==> src/rtl/add_sub_pkg.sv <==
// Shared types and elaboration helpers for the digit-serial adder/subtractor.
package add_sub_pkg;

    // Control FSM states, 2-bit encoding
    typedef enum logic [1:0] {
        ST_IDLE = 2'b00,
        ST_BUSY = 2'b01,
        ST_DONE = 2'b10
    } state_e;

    // Number of digit cycles needed to process one operand
    function automatic int calc_ndig(input int width, input int digit);
        if (digit < 1) begin
            return 1;
        end else begin
            return width / digit;
        end
    endfunction

    // Digit counter width: clog2(ndig), but never narrower than one bit
    function automatic int calc_cnt_w(input int ndig);
        if (ndig <= 2) begin
            return 1;
        end else begin
            return $clog2(ndig);
        end
    endfunction

endpackage

==> src/rtl/digit_adder.sv <==
// DIGIT-bit ripple-carry adder built from a chain of full_adder cells.
module digit_adder #(
    parameter int DIGIT = 4
) (
    input  logic [DIGIT-1:0] a,
    input  logic [DIGIT-1:0] b,
    input  logic             cin,
    output logic [DIGIT-1:0] sum,
    output logic             cout
);

    logic [DIGIT:0] carry_s;

    assign carry_s[0] = cin;

    for (genvar i = 0; i < DIGIT; i++) begin : g_fa
        full_adder u_fa (
            .a    (a[i]),
            .b    (b[i]),
            .cin  (carry_s[i]),
            .sum  (sum[i]),
            .cout (carry_s[i+1])
        );
    end

    assign cout = carry_s[DIGIT];

endmodule

==> src/rtl/full_adder.sv <==
// One-bit full adder cell, the building block of the digit adder.
module full_adder (
    input  logic a,
    input  logic b,
    input  logic cin,
    output logic sum,
    output logic cout
);

    assign sum  = a ^ b ^ cin;
    assign cout = (a & b) | (a & cin) | (b & cin);

endmodule

==> src/rtl/add_sub_digit_serial.sv <==
// Digit-serial signed/unsigned adder-subtractor with valid/ready handshakes.
// One shared DIGIT-bit adder processes the operands LSB-digit first over
// NDIG = WIDTH/DIGIT cycles; result and flags are registered in DONE.
module add_sub_digit_serial
    import add_sub_pkg::*;
#(
    parameter int WIDTH = 16,
    parameter int DIGIT = 4
) (
    input  logic             clk,
    input  logic             rst,
    input  logic             in_valid,
    output logic             in_ready,
    input  logic [WIDTH-1:0] a,
    input  logic [WIDTH-1:0] b,
    input  logic             sub,
    output logic             out_valid,
    input  logic             out_ready,
    output logic [WIDTH-1:0] result,
    output logic             carry_out,
    output logic             overflow,
    output logic             zero
);

    localparam int NDIG  = calc_ndig(WIDTH, DIGIT);
    localparam int CNT_W = calc_cnt_w(NDIG);
    localparam logic [CNT_W-1:0] LAST_CNT = CNT_W'(NDIG - 1);

    if ((DIGIT < 1) || ((WIDTH % DIGIT) != 0)) begin : g_param_check
        $error("add_sub_digit_serial: WIDTH must be a positive multiple of DIGIT");
    end

    // Control state
    state_e state_q, state_d;

    // Datapath registers
    logic [WIDTH-1:0] a_sh_q, a_sh_d;
    logic [WIDTH-1:0] b_sh_q, b_sh_d;
    logic [WIDTH-1:0] res_sh_q, res_sh_d;
    logic             carry_q, carry_d;
    logic [CNT_W-1:0] cnt_q, cnt_d;
    logic             a_msb_q, a_msb_d;
    logic             b_msb_q, b_msb_d;

    // Registered outputs
    logic             in_ready_q, in_ready_d;
    logic             out_valid_q, out_valid_d;
    logic [WIDTH-1:0] result_q, result_d;
    logic             carry_out_q, carry_out_d;
    logic             overflow_q, overflow_d;
    logic             zero_q, zero_d;

    // Combinational helpers
    logic [DIGIT-1:0] dig_sum_s;
    logic             dig_cout_s;
    logic [WIDTH-1:0] b_in_s;
    logic [WIDTH-1:0] a_next_s;
    logic [WIDTH-1:0] b_next_s;
    logic [WIDTH-1:0] res_next_s;
    logic             last_s;

    // B is stored pre-inverted for subtract; the +1 comes from carry-in
    assign b_in_s = sub ? ~b : b;
    assign last_s = (cnt_q == LAST_CNT);

    digit_adder #(
        .DIGIT (DIGIT)
    ) u_digit_adder (
        .a    (a_sh_q[DIGIT-1:0]),
        .b    (b_sh_q[DIGIT-1:0]),
        .cin  (carry_q),
        .sum  (dig_sum_s),
        .cout (dig_cout_s)
    );

    // With a single digit there is nothing left to shift
    if (DIGIT == WIDTH) begin : g_single_digit
        assign a_next_s   = '0;
        assign b_next_s   = '0;
        assign res_next_s = dig_sum_s;
    end else begin : g_multi_digit
        assign a_next_s   = {{DIGIT{1'b0}}, a_sh_q[WIDTH-1:DIGIT]};
        assign b_next_s   = {{DIGIT{1'b0}}, b_sh_q[WIDTH-1:DIGIT]};
        assign res_next_s = {dig_sum_s, res_sh_q[WIDTH-1:DIGIT]};
    end

    // State register
    always_ff @(posedge clk or posedge rst) begin
        if (rst) begin
            state_q <= ST_IDLE;
        end else begin
            state_q <= state_d;
        end
    end

    // Next-state logic: accept in IDLE, step through digits, wait for consumer
    always_comb begin
        state_d = state_q;
        case (state_q)
            ST_IDLE: begin
                if (in_valid) begin
                    state_d = ST_BUSY;
                end else begin
                    state_d = ST_IDLE;
                end
            end
            ST_BUSY: begin
                if (last_s) begin
                    state_d = ST_DONE;
                end else begin
                    state_d = ST_BUSY;
                end
            end
            ST_DONE: begin
                if (out_ready) begin
                    state_d = ST_IDLE;
                end else begin
                    state_d = ST_DONE;
                end
            end
            default: begin
                state_d = ST_IDLE;
            end
        endcase
    end

    // Datapath next values: load at accept, shift one digit per BUSY cycle
    always_comb begin
        a_sh_d   = a_sh_q;
        b_sh_d   = b_sh_q;
        res_sh_d = res_sh_q;
        carry_d  = carry_q;
        cnt_d    = cnt_q;
        a_msb_d  = a_msb_q;
        b_msb_d  = b_msb_q;
        case (state_q)
            ST_IDLE: begin
                if (in_valid) begin
                    a_sh_d   = a;
                    b_sh_d   = b_in_s;
                    res_sh_d = '0;
                    carry_d  = sub;
                    cnt_d    = '0;
                    // Operand sign bits kept aside for the overflow flag
                    a_msb_d  = a[WIDTH-1];
                    b_msb_d  = b_in_s[WIDTH-1];
                end else begin
                    a_sh_d = a_sh_q;
                end
            end
            ST_BUSY: begin
                a_sh_d   = a_next_s;
                b_sh_d   = b_next_s;
                res_sh_d = res_next_s;
                carry_d  = dig_cout_s;
                if (last_s) begin
                    cnt_d = '0;
                end else begin
                    cnt_d = cnt_q + CNT_W'(1);
                end
            end
            ST_DONE: begin
                cnt_d = cnt_q;
            end
            default: begin
                cnt_d = '0;
            end
        endcase
    end

    // Datapath registers
    always_ff @(posedge clk or posedge rst) begin
        if (rst) begin
            a_sh_q   <= '0;
            b_sh_q   <= '0;
            res_sh_q <= '0;
            carry_q  <= 1'b0;
            cnt_q    <= '0;
            a_msb_q  <= 1'b0;
            b_msb_q  <= 1'b0;
        end else begin
            a_sh_q   <= a_sh_d;
            b_sh_q   <= b_sh_d;
            res_sh_q <= res_sh_d;
            carry_q  <= carry_d;
            cnt_q    <= cnt_d;
            a_msb_q  <= a_msb_d;
            b_msb_q  <= b_msb_d;
        end
    end

    // Output next values: handshake flags follow the next state, result and
    // flags are captured on the last digit and held until the next operation
    always_comb begin
        in_ready_d  = (state_d == ST_IDLE);
        out_valid_d = (state_d == ST_DONE);
        result_d    = result_q;
        carry_out_d = carry_out_q;
        overflow_d  = overflow_q;
        zero_d      = zero_q;
        if ((state_q == ST_BUSY) && last_s) begin
            result_d    = res_next_s;
            carry_out_d = dig_cout_s;
            overflow_d  = (a_msb_q == b_msb_q) && (res_next_s[WIDTH-1] != a_msb_q);
            zero_d      = (res_next_s == '0);
        end else begin
            result_d = result_q;
        end
    end

    // Output registers
    always_ff @(posedge clk or posedge rst) begin
        if (rst) begin
            in_ready_q  <= 1'b1;
            out_valid_q <= 1'b0;
            result_q    <= '0;
            carry_out_q <= 1'b0;
            overflow_q  <= 1'b0;
            zero_q      <= 1'b0;
        end else begin
            in_ready_q  <= in_ready_d;
            out_valid_q <= out_valid_d;
            result_q    <= result_d;
            carry_out_q <= carry_out_d;
            overflow_q  <= overflow_d;
            zero_q      <= zero_d;
        end
    end

    assign in_ready  = in_ready_q;
    assign out_valid = out_valid_q;
    assign result    = result_q;
    assign carry_out = carry_out_q;
    assign overflow  = overflow_q;
    assign zero      = zero_q;

endmodule

==> config.mk <==
export PLATFORM = asap7
export DESIGN_NAME = add_sub_digit_serial
export DESIGN_NICKNAME = d
export VERILOG_FILES = /design/src/rtl/add_sub_pkg.sv /design/src/rtl/digit_adder.sv /design/src/rtl/full_adder.sv /design/src/rtl/add_sub_digit_serial.sv
export SDC_FILE = /design/constraint.sdc
export NUM_CORES = 1
export LEC_CHECK = 0
export ABC_CLOCK_PERIOD_IN_PS = 630
export BUFFER_PORTS_ARGS = -buffer_cell BUFx2_ASAP7_75t_R
export CORE_MARGIN = 0.75
export CORE_UTILIZATION = 62
export CORNER = TC
export DETAILED_ROUTE_END_ITERATION = 7
export PLACE_DENSITY = 0.87
export SYNTH_ARGS = -nofsm -noshare
export SYNTH_HDL_FRONTEND = slang
export SYNTH_SLANG_ARGS = --single-unit
==> constraint.sdc <==
# times in ps, capacitances in fF
create_clock -name clk -period 630 [get_ports clk]
set_input_delay 94.5 -clock clk [delete_from_list [all_inputs] [get_ports clk]]
set_output_delay 94.5 -clock clk [all_outputs]
set_load 2 [all_outputs]
==> impl_metrics.py, run 1 <==
metrics = {
    "run_status": {
        "status": "completed",
    },
    "run": {
        "cap_violations": 0,
    },
    "floorplanning": {
        "core_area_um2": 80.8,
        "ios": 58,
        "rows": 33,
        "start_util_pct": 63.8,
        "die_w_um": 10.6,
        "die_h_um": 10.6,
        "die_area_um2": 113,
    },
    "setup_path": {
        "endpoint_kind": "output pin",
        "r2r_end": "zero",
        "r2r_start": "a_sh_q[0]",
        "worstSetupPathType": "flip-flop to output pin",
        "cp_max_fo": 23,
        "cp.arrival_ps": 348,
        "cp_data_required_time_ps": 536,
        "critPathLaunchType": "flip-flop",
        "cpPeakStageDelay_ps": 124,
        "reg2reg_slack_ps": 228,
        "cp_cell_sequence": "INVx1 > BUFx2",
        "path_buf_inv": 2,
        "cpMaxStageDelayCell": "INVx1",
        "cp_top_family": "buffers and inverters",
        "worstRegToRegCells": 9,
    },
    "synth": {
        "async_flop_share_pct": 100,
        "yosysMostFrequentCell": "DFFASRHQNx1",
        "synth_cell_types": 30,
        "synth-adder-area-share_pct": 1.58,
        "yosysTopAreaCell": "DFFASRHQNx1",
        "synthesis.area_um2": 51.6,
        "synth_comb_area_leader": "compound AO/OA/AOI/OAI gates",
        "ys_top_cells_by_area": "DFFASRHQNx1 52%, OAI22x1 7.3%, XNOR2x2 4.7%",
        "synth_flop_cell": "DFFASRHQNx1",
        "yosysTopAreaCellShare_pct": 52.2,
        "synth-xor-area-share_pct": 4.97,
        "synth_seq_cells": 71,
        "synth_top_cells_by_count": "71 x DFFASRHQNx1, 48 x INVx1, 26 x OAI22x1",
        "yosysWarnings": 1,
        "syn_area_per_cell_um2": 0.163,
        "synth_compound_area_share_pct": 23.6,
        "syn_inst": 316,
        "ys_seq_area_share_pct": 52.2,
        "synthSimpleGateAreaFrac_pct": 9.35,
    },
    "final_layout": {
        "drive_gt1_share_pct": 32.3,
        "nNetsFinal": 476,
        "antenna_cells": 0,
        "final_cell_area_um2": 60.6,
        "num-fill-cells": 387,
        "area.growth.synth_to_final_pct": 17.4,
    },
    "placement": {
        "place_area_um2": 58.9,
        "dp_slack_ps": 236,
        "dp_hpwl_um": 606,
        "place_congestion": 0.563,
        "io_buffer_count": 57,
    },
    "clock_tree": {
        "clock_sinks": 71,
        "hold_buffers": 0,
        "cts_setup_buffers": 0,
        "cts_buffers": 9,
        "clkSlewWorstSetupHoldPaths_ps": 33,
        "root_buffer": "BUFx2",
        "htree_levels": 3,
        "cts_buffer_depth": 2,
        "cts_tree": "done",
        "post_cts_resized": 0,
        "clk_latency_ps": 64,
    },
    "sta": {
        "clock_skew_ps": 6.44,
        "maxSlewHeadroom_pct": 32.1,
        "finalHoldViolations": 0,
        "setup_slack_ps": 188,
        "final-max-slew-violation-count": 0,
        "post-route-min-period_ps": 442,
        "period_share_pct": 70.2,
        "tightest_slew_ps": 217,
        "final-setup-viol-count": 0,
        "finalSetupTns_ps": 0,
        "rsz0062_at_grt": "false",
        "max_freq_mhz": 2260,
    },
    "global_route": {
        "grt_pass1_wl_um": 1450,
        "grt_pass1_vias": 3240,
        "grt.overflow.total": 0,
        "grt_max_degree": 47,
        "track_usage_pct": 9.93,
    },
    "pwr": {
        "p_leak_nw": 35.3,
        "power_mw": 0.697,
        "p_per_area_nw_per_um2": 11500,
        "irDropWorstVdd_mv": 2.95,
    },
    "routing": {
        "routed-via-count": 3385,
        "m3_length_um": 439,
        "drc_errors": 0,
        "via_per_inst": 6.69,
        "final_antenna_net_count": 0,
        "m4_length_um": 87,
        "wl_um": 861,
        "wl_m2_um": 306,
        "drtIter0Drc": 120,
        "wl_per_cell_um": 1.70,
        "dr.pass1.iters": 4,
    },
    "hold_path": {
        "min-delay-path-class": "input pin to asynchronous set/reset pin",
    },
}
stage by stage:
| stage | util [%] | hold slack, ps | cells |
|---|---|---|---|
| after floorplan | - | 54.0 | 386 |
| after global placement | 72.9 | 55.8 | 490 |
| after detailed placement | 72.9 | 56.8 | 490 |
| after CTS | 75.0 | 49.6 | 506 |
| after global routing | 75.0 | 45.9 | 506 |
| final | 75.0 | 50.5 | 506 |
kinds of logic (layout without fill, tap and decap cells):
kind of cell,count (synthesis),in the layout
AOI/OAI and AO/OA,99,99
DFF,71,71
buffers and inverters,71,125
and+or+nand+nor,54,54
xor gates and xnor gates,16,16
adders and majority gates,4,4
other,1,71
per-layer routing:
layer,GRT usage [%],part of all wire [%]
M7,0,0
M5,3.10,3.1
M2,23.0,36
M4,2.47,10
M3,20.3,51
M6,0,0
final cells by class:
class                      count  area [um2]  share of cell area [%]
inverter                      49        2.20                    3.63
tie                           71        3.11                    5.13
clock buffer                  15        1.56                    2.57
multi-input combinational    173        20.4                    33.6
timing repair buffer          60        4.42                    7.29
sequential                    71        26.9                    44.4
clock inverter                 1      0.0875                   0.144
tap                           66        1.92                    3.18
layout by cell type (no fill, tap or decap):
cell type    instances
AO21x1               5
AND5x1               1
AO32x1               5
AND2x2               3
INVx1               47
XNOR2x2             15
AOI21x1             13
OR3x1               14
INVx2                1
AO22x1               3
OA22x2              10
BUFx2               68
AND4x1               4
XOR2x2               1
DFFASRHQNx1         71
AND3x1               5
INVx4                2
OAI22x1             26
OA211x2             12
NOR2x1               1
OA21x2              22
OR2x2                1
BUFx10               2
NAND2x1             24
OR4x1                1
TIEHIx1             71
OAI21x1              3
FAx1                 4
BUFx8                2
BUFx3                3
state kept, by name, indices dropped and copies added, names as in the netlist:
register / cells
a_msb_q: 1
a_sh_q: 16
b_msb_q: 1
b_sh_q: 16
carry_out: 1
carry_q: 1
cnt_q: 2
in_ready: 1
out_valid: 1
overflow: 1
res_sh_q: 12
result: 16
state_q: 1
zero: 1
worst max-delay path by stage:
stage / startpoint / end / slack (ps) / cells after the start
4_1_cts: out_valid / out_valid / 192 / 2
2_1_floorplan: a_sh_q[0] / zero / 253 / 9
3_5_place_dp: a_sh_q[0] / zero / 236 / 9
3_3_place_gp: a_sh_q[0] / zero / 243 / 9
5_1_grt: out_valid / out_valid / 178 / 2
6_report: out_valid / out_valid / 188 / 2
where the power goes:
group,switching [mW],internal (mW)
Clock,0.0447,0.0419
Sequential,0.0502,0.215
Combinational,0.190,0.156
Total,0.285,0.413
(Power assumes the default switching activity.)
==> run 2, diff against run 1 <==
- ABC_AREA: unset -> 1
- ABC_CLOCK_PERIOD_IN_PS: 630 -> 380
- CORE_UTILIZATION: 62 -> 52
- PLACE_DENSITY: 0.87 -> 0.77
- clock period: 630 -> 380 ps (I/O delays scaled with it)
==> run 2 against run 1 <==
Effect of this change:
- power up 72%
- flip-flop and latch count unchanged
- non-clock buffer count up 7
- count of clock-buffer cells in the layout down 5
- register-to-register slack worse by 200 ps
- combinational power up 90%
- sequential power up 57%
- cell count up 14%
- largest cell class unchanged
- highest routed layer unchanged
==> impl_metrics.py, run 2 <==
metrics = {
    "pwr": {
        "p_per_area_nw_per_um2": 18600,
        "power_mw": 1.20,
        "irDropWorstVdd_mv": 7.02,
        "clkPwrFrac_pct": 10.7,
        "comb_power_share_pct": 54.7,
        "p_leak_nw": 38.6,
        "switching_share_pct": 44.3,
        "cellInternalPower_mw": 0.669,
        "p_seq_share_pct": 34.6,
        "p_sw_mw": 0.531,
    },
    "synth": {
        "synth_flop_cell": "DFFASRHQNx1",
        "async_flop_share_pct": 100,
        "yosysTopAreaCellShare_pct": 49.0,
        "synth_cell_types": 27,
        "synth-adder-area-share_pct": 1.49,
        "syn_area_per_cell_um2": 0.149,
        "synth-xor-area-share_pct": 4.67,
        "synthesis.area_um2": 55.0,
        "synth_compound_area_share_pct": 19.9,
        "synth_top_cells_by_count": "71 x DFFASRHQNx1, 60 x INVx1, 38 x NOR2x1",
        "ys_top_cells_by_area": "DFFASRHQNx1 49%, OAI21x1 6.2%, NOR2x1 6.0%",
        "synth_seq_cells": 71,
        "ys_seq_area_share_pct": 49.0,
        "synthSimpleGateAreaFrac_pct": 16.0,
        "synth_comb_area_leader": "compound AO/OA/AOI/OAI gates",
        "syn_inst": 370,
        "yosysMostFrequentCell": "DFFASRHQNx1",
        "yosysWarnings": 1,
        "yosysTopAreaCell": "DFFASRHQNx1",
    },
    "placement": {
        "place_area_um2": 63.0,
        "dp.cells": 558,
        "dp_hpwl_um": 621,
        "io_buffer_count": 57,
        "place_congestion": 0.559,
        "dp_slack_ps": 34.8,
    },
    "run_status": {
        "status": "completed",
    },
    "sta": {
        "clock_skew_ps": 6.37,
        "tightest_slew_ps": 135,
        "maxSlewHeadroom_pct": 57.7,
        "rsz0062_at_grt": "false",
        "setup_slack_ps": 29.5,
        "finalHoldViolations": 0,
        "final-max-slew-violation-count": 0,
        "finalSetupTns_ps": 0,
        "period_share_pct": 92.2,
        "final-setup-viol-count": 0,
        "max_freq_mhz": 2850,
        "post-route-min-period_ps": 351,
        "hold_ws_ps": 2.77,
    },
    "routing": {
        "wl_um": 876,
        "routed-via-count": 3375,
        "drc_errors": 0,
        "final_antenna_net_count": 0,
        "wl_per_cell_um": 1.52,
        "drtIter0Drc": 66,
        "dr.pass1.iters": 3,
        "via_per_inst": 5.85,
    },
    "setup_path": {
        "worstRegToRegCells": 9,
        "crit_path_frequent_cell": "FAx1",
        "critical_path.startpoint": "a_sh_q[0]",
        "r2r_start": "a_sh_q[0]",
        "cp_data_required_time_ps": 426,
        "critPathLaunchType": "flip-flop",
        "cpMaxStageDelayCell": "DFFASRHQNx1",
        "cp.depth": 9,
        "cp_top_family": "adder cells",
        "reg2reg_slack_ps": 29,
        "path_buf_inv": 2,
        "cp.arrival_ps": 397,
        "endpoint": "overflow",
        "cp_max_fo": 4,
        "cp_cell_sequence": "FAx1 > FAx1 > INVx1 > FAx1 > FAx1 > BUFx3 > AND3x1 > NOR2x1 > AOI21x1",
        "cpPeakStageDelay_ps": 74,
        "r2r_end": "overflow",
        "endpoint_kind": "flip-flop",
        "worstSetupPathType": "flip-flop to flip-flop",
    },
    "floorplanning": {
        "die_area_um2": 139,
        "rows": 37,
        "core_area_um2": 102,
        "die_w_um": 11.8,
        "ios": 58,
        "die_h_um": 11.8,
        "start_util_pct": 53.6,
    },
    "global_route": {
        "grt_pass1_vias": 3377,
        "grt_pass1_wl_um": 1480,
        "grt.overflow.total": 0,
        "track_usage_pct": 8.25,
        "grt_max_degree": 43,
    },
    "final_layout": {
        "nNetsFinal": 539,
        "final_core_util_pct": 63.0,
        "antenna_cells": 0,
        "instances_no_fill": 577,
        "area.growth.synth_to_final_pct": 17.5,
        "drive_gt1_share_pct": 29.4,
        "final_cell_area_um2": 64.6,
        "num-fill-cells": 566,
        "layout_common_cells": "71 x DFFASRHQNx1, 71 x TIEHIx1, 69 x BUFx2, 59 x INVx1, 38 x NOR2x1",
    },
    "clock_tree": {
        "clock_sinks": 71,
        "root_buffer": "BUFx2",
        "clkSlewWorstSetupHoldPaths_ps": 38,
        "hold_buffers": 0,
        "cts_buffers": 9,
        "clk_latency_ps": 65,
        "cts_buffer_depth": 2,
        "cts_setup_buffers": 0,
        "cts_tree": "done",
        "post_cts_resized": 0,
        "htree_levels": 3,
    },
    "hold_path": {
        "min-delay-path-class": "input pin to asynchronous set/reset pin",
    },
    "run": {
        "cap_violations": 0,
    },
}
[run 2: cell types whose count changed after synthesis, sizes merged, moves of 10 or more]
| cell | delta |
|---|---|
| AO21 | +17 |
| OA22 | -10 |
| AND2 | +12 |
| XNOR2 | -14 |
| INV | +15 |
| XOR2 | +14 |
| OR3 | -12 |
| NAND2 | +11 |
| NOR2 | +38 |
| OAI21 | +26 |
| OAI22 | -26 |
| AO22 | +15 |
| OA211 | -12 |
[run 2: area by class of cell]
type	instances	area, um2	share of cell area [%]
clock buffer	10	0.860	1.33
clock inverter	6	0.525	0.812
inverter	64	2.87	4.45
multi-input combinational	214	23.1	35.8
sequential	71	26.9	41.7
tap	74	2.16	3.34
tie	71	3.11	4.81
timing repair buffer	67	5.04	7.81
[run 2: logic make-up after synthesis]
kind of cell,count (synthesis)
flip-flops,71
AND/OR/NAND/NOR,97
XOR/XNOR,16
buffers and inverters,84
other,1
adder cells (fa/ha/maj),4
AO/OA/AOI/OAI,97
[run 2: per-layer routing]
layer / wire length, um / GRT usage [%] / vias to the layer above
M1: - / - / 1327
M2: 334 / 18.3 / 1876
M3: 448 / 17.2 / 141
M4: 70 / 2.63 / 31
M5: 23 / 2.31 / 0
M6: 0 / 0 / 0
M7: 0 / 0 / -
[run 2: worst min-delay path by stage]
stage,cells past startpoint,slack [ps],endpoint,from
global route,2,0.08,a_sh_q[4],rst
finish,2,3,result[4],rst
global placement,1,57,b_sh_q[15],b_sh_q[15]
CTS,2,2,a_sh_q[13],a[13]
detailed placement,1,58,b_sh_q[15],b_sh_q[15]
floorplan,1,55,b_sh_q[15],b_sh_q[15]
[run 2: power groups by stage]
| stage | Clock (mW) | Sequential (mW) | Combinational, mW |
|---|---|---|---|
| floorplan | 0 | 0.414 | 0.595 |
| global placement | 0 | 0.422 | 0.649 |
| detailed placement | 0 | 0.425 | 0.657 |
| CTS | 0.130 | 0.417 | 0.658 |
| global route | 0.137 | 0.422 | 0.692 |
| finish | 0.128 | 0.416 | 0.656 |
[run 2: worst register-to-register path, stage delays in order, from the launching register on]
cell and delay [ps]:
DFFASRHQNx1 74, FAx1 34, FAx1 29, INVx1 19, FAx1 34, FAx1 59
BUFx3 30, AND3x1 27, NOR2x1 15, AOI21x1 13
==> run 3, diff against run 2 <==
- CORE_MARGIN: 0.75 -> 1
==> run 3 against run 2 <==
Effect of this change:
- wire length unchanged
- maximum frequency up 0.72%
- critical path depth unchanged
- global-route usage down 0.82 points
- via count up 1.5%
- combinational power about the same
- worst hold slack better by 6.3 ps
- non-clock buffer count unchanged
- clock skew up 0.30 ps
- core utilization up 0.53 points
- power up 1.1%
- count of clock-buffer cells in the layout up 4
- critical path type unchanged
==> impl_metrics.py, run 3 (same netlist as run 2, synthesis figures left out) <==
metrics = {
    "global_route": {
        "grt-busiest-layer": "M2",
        "track_usage_pct": 7.43,
        "m3_usage_pct": 15.2,
        "grt_pass1_wl_um": 1440,
        "grt.overflow.total": 0,
        "grt_pass1_vias": 3260,
        "grt_max_degree": 54,
        "grt_use_m2_pct": 15.9,
        "use_m4_pct": 2.69,
    },
    "clock_tree": {
        "post_cts_resized": 0,
        "cts_buffers": 9,
        "cts_setup_buffers": 0,
        "cts_buffer_depth": 2,
        "clk_latency_ps": 64,
        "hold_buffers": 0,
        "htree_levels": 3,
        "cts_tree": "done",
        "root_buffer": "BUFx2",
        "clock_sinks": 71,
        "clkSlewWorstSetupHoldPaths_ps": 34,
    },
    "floorplanning": {
        "ios": 58,
        "rows": 37,
        "die_w_um": 12.3,
        "die_area_um2": 151,
        "die_h_um": 12.3,
        "start_util_pct": 53.9,
        "core_area_um2": 102,
    },
    "final_layout": {
        "final_core_util_pct": 63.6,
        "layout_common_cells": "71 x DFFASRHQNx1, 71 x TIEHIx1, 71 x BUFx2, 59 x INVx1, 38 x NOR2x1",
        "antenna_cells": 0,
        "drive_gt1_share_pct": 29.3,
        "area.growth.synth_to_final_pct": 17.9,
        "nNetsFinal": 539,
    },
    "sta": {
        "clock_skew_ps": 6.67,
        "finalSetupTns_ps": 0,
        "finalHoldViolations": 0,
        "rsz0062_at_grt": "false",
        "max_freq_mhz": 2870,
        "period_share_pct": 91.6,
        "maxSlewHeadroom_pct": 47.7,
        "final-setup-viol-count": 0,
        "tightest_slew_ps": 167,
        "final-max-slew-violation-count": 0,
        "post-route-min-period_ps": 348,
        "hold_ws_ps": 9.03,
        "setup_slack_ps": 32.0,
    },
    "routing": {
        "drc_errors": 0,
        "wl_um": 876,
        "via_per_inst": 5.94,
        "final_antenna_net_count": 0,
        "drtIter0Drc": 46,
        "routed-via-count": 3424,
        "dr.pass1.iters": 2,
        "wl_per_cell_um": 1.52,
    },
    "setup_path": {
        "r2r_start": "a_sh_q[0]",
        "critical_path.startpoint": "a_sh_q[0]",
        "cp_data_required_time_ps": 425,
        "cp_max_fo": 4,
        "endpoint_kind": "flip-flop",
        "cp.arrival_ps": 393,
        "worstSetupPathType": "flip-flop to flip-flop",
        "critPathLaunchType": "flip-flop",
    },
    "pwr": {
        "switching_share_pct": 42.7,
        "irDropWorstVdd_mv": 7.57,
        "cellInternalPower_mw": 0.695,
        "p_per_area_nw_per_um2": 18700,
        "p_sw_mw": 0.518,
        "p_leak_nw": 38.9,
        "p_seq_share_pct": 34.3,
        "comb_power_share_pct": 53.8,
        "power_mw": 1.21,
        "clkPwrFrac_pct": 11.9,
    },
    "placement": {
        "dp_hpwl_um": 617,
        "place_congestion": 0.539,
        "dp_slack_ps": 34.4,
        "io_buffer_count": 57,
    },
    "run": {
        "cap_violations": 0,
    },
    "hold_path": {
        "min-delay-path-class": "input pin to flip-flop",
        "min-delay-start": "a[15]",
    },
    "run_status": {
        "status": "completed",
    },
}
-- run 3: cell types whose count changed in the layout (fill, tap and decap cells not counted) --
cell / previous run / this run
INVx4: 2 / 1
BUFx8: 0 / 1
BUFx2: 69 / 71
INVx5: 2 / 0
BUFx3: 6 / 5
INVx3: 2 / 0
BUFx10: 1 / 3
-- run 3: power groups by stage --
stage,clock (mW),sequential (mW),combinational [mW]
6_report,0.144,0.416,0.653
2_1_floorplan,0,0.414,0.595
3_3_place_gp,0,0.423,0.648
5_1_grt,0.153,0.423,0.691
4_1_cts,0.145,0.417,0.656
3_5_place_dp,0,0.425,0.654
-- run 3: final cells by class --
cell class	instances	area [um2]
Clock buffer	14	1.52
Timing Repair Buffer	67	5.03
Inverter	64	2.87
Sequential cell	71	26.9
Fill cell	536	37.1
Multi-Input combinational cell	214	23.1
Clock inverter	1	0.0875
Tap cell	74	2.16
Tie cell	71	3.11
-- run 3: final timing paths --
path                              endpoint  slack (ps)  cells past startpoint
worst min register to register  b_sh_q[15]          56                      1
max in group asynchronous       b_sh_q[12]         260                      4
worst max-delay path              overflow          32                      9
worst max register to register    overflow          32                      9
min in group asynchronous        result[0]          19                      3
worst min-delay path            a_sh_q[15]           9                      2
-- run 3: per-layer routing --
layer | wire length (um) | vias to the layer above
M1 | - | 1326
M2 | 321 | 1879
M3 | 444 | 184
M4 | 80 | 35
M5 | 30 | 0
M6 | 0 | 0
M7 | 0 | -
-- run 3: per-stage QoR --
stage               cells  instance area [um2]
detailed placement    557                 62.9
finish                576                 64.8
global route          576                 64.8
CTS                   572                 64.5
global placement      557                 62.9
floorplan             440                 58.0
-- run 3: worst max-delay path: stages, from the launching register on --
cell         delay (ps)
DFFASRHQNx1          72
FAx1                 33
FAx1                 28
INVx1                19
FAx1                 34
FAx1                 60
BUFx3                30
AND3x1               26
NOR2x1               14
AOI21x1              14
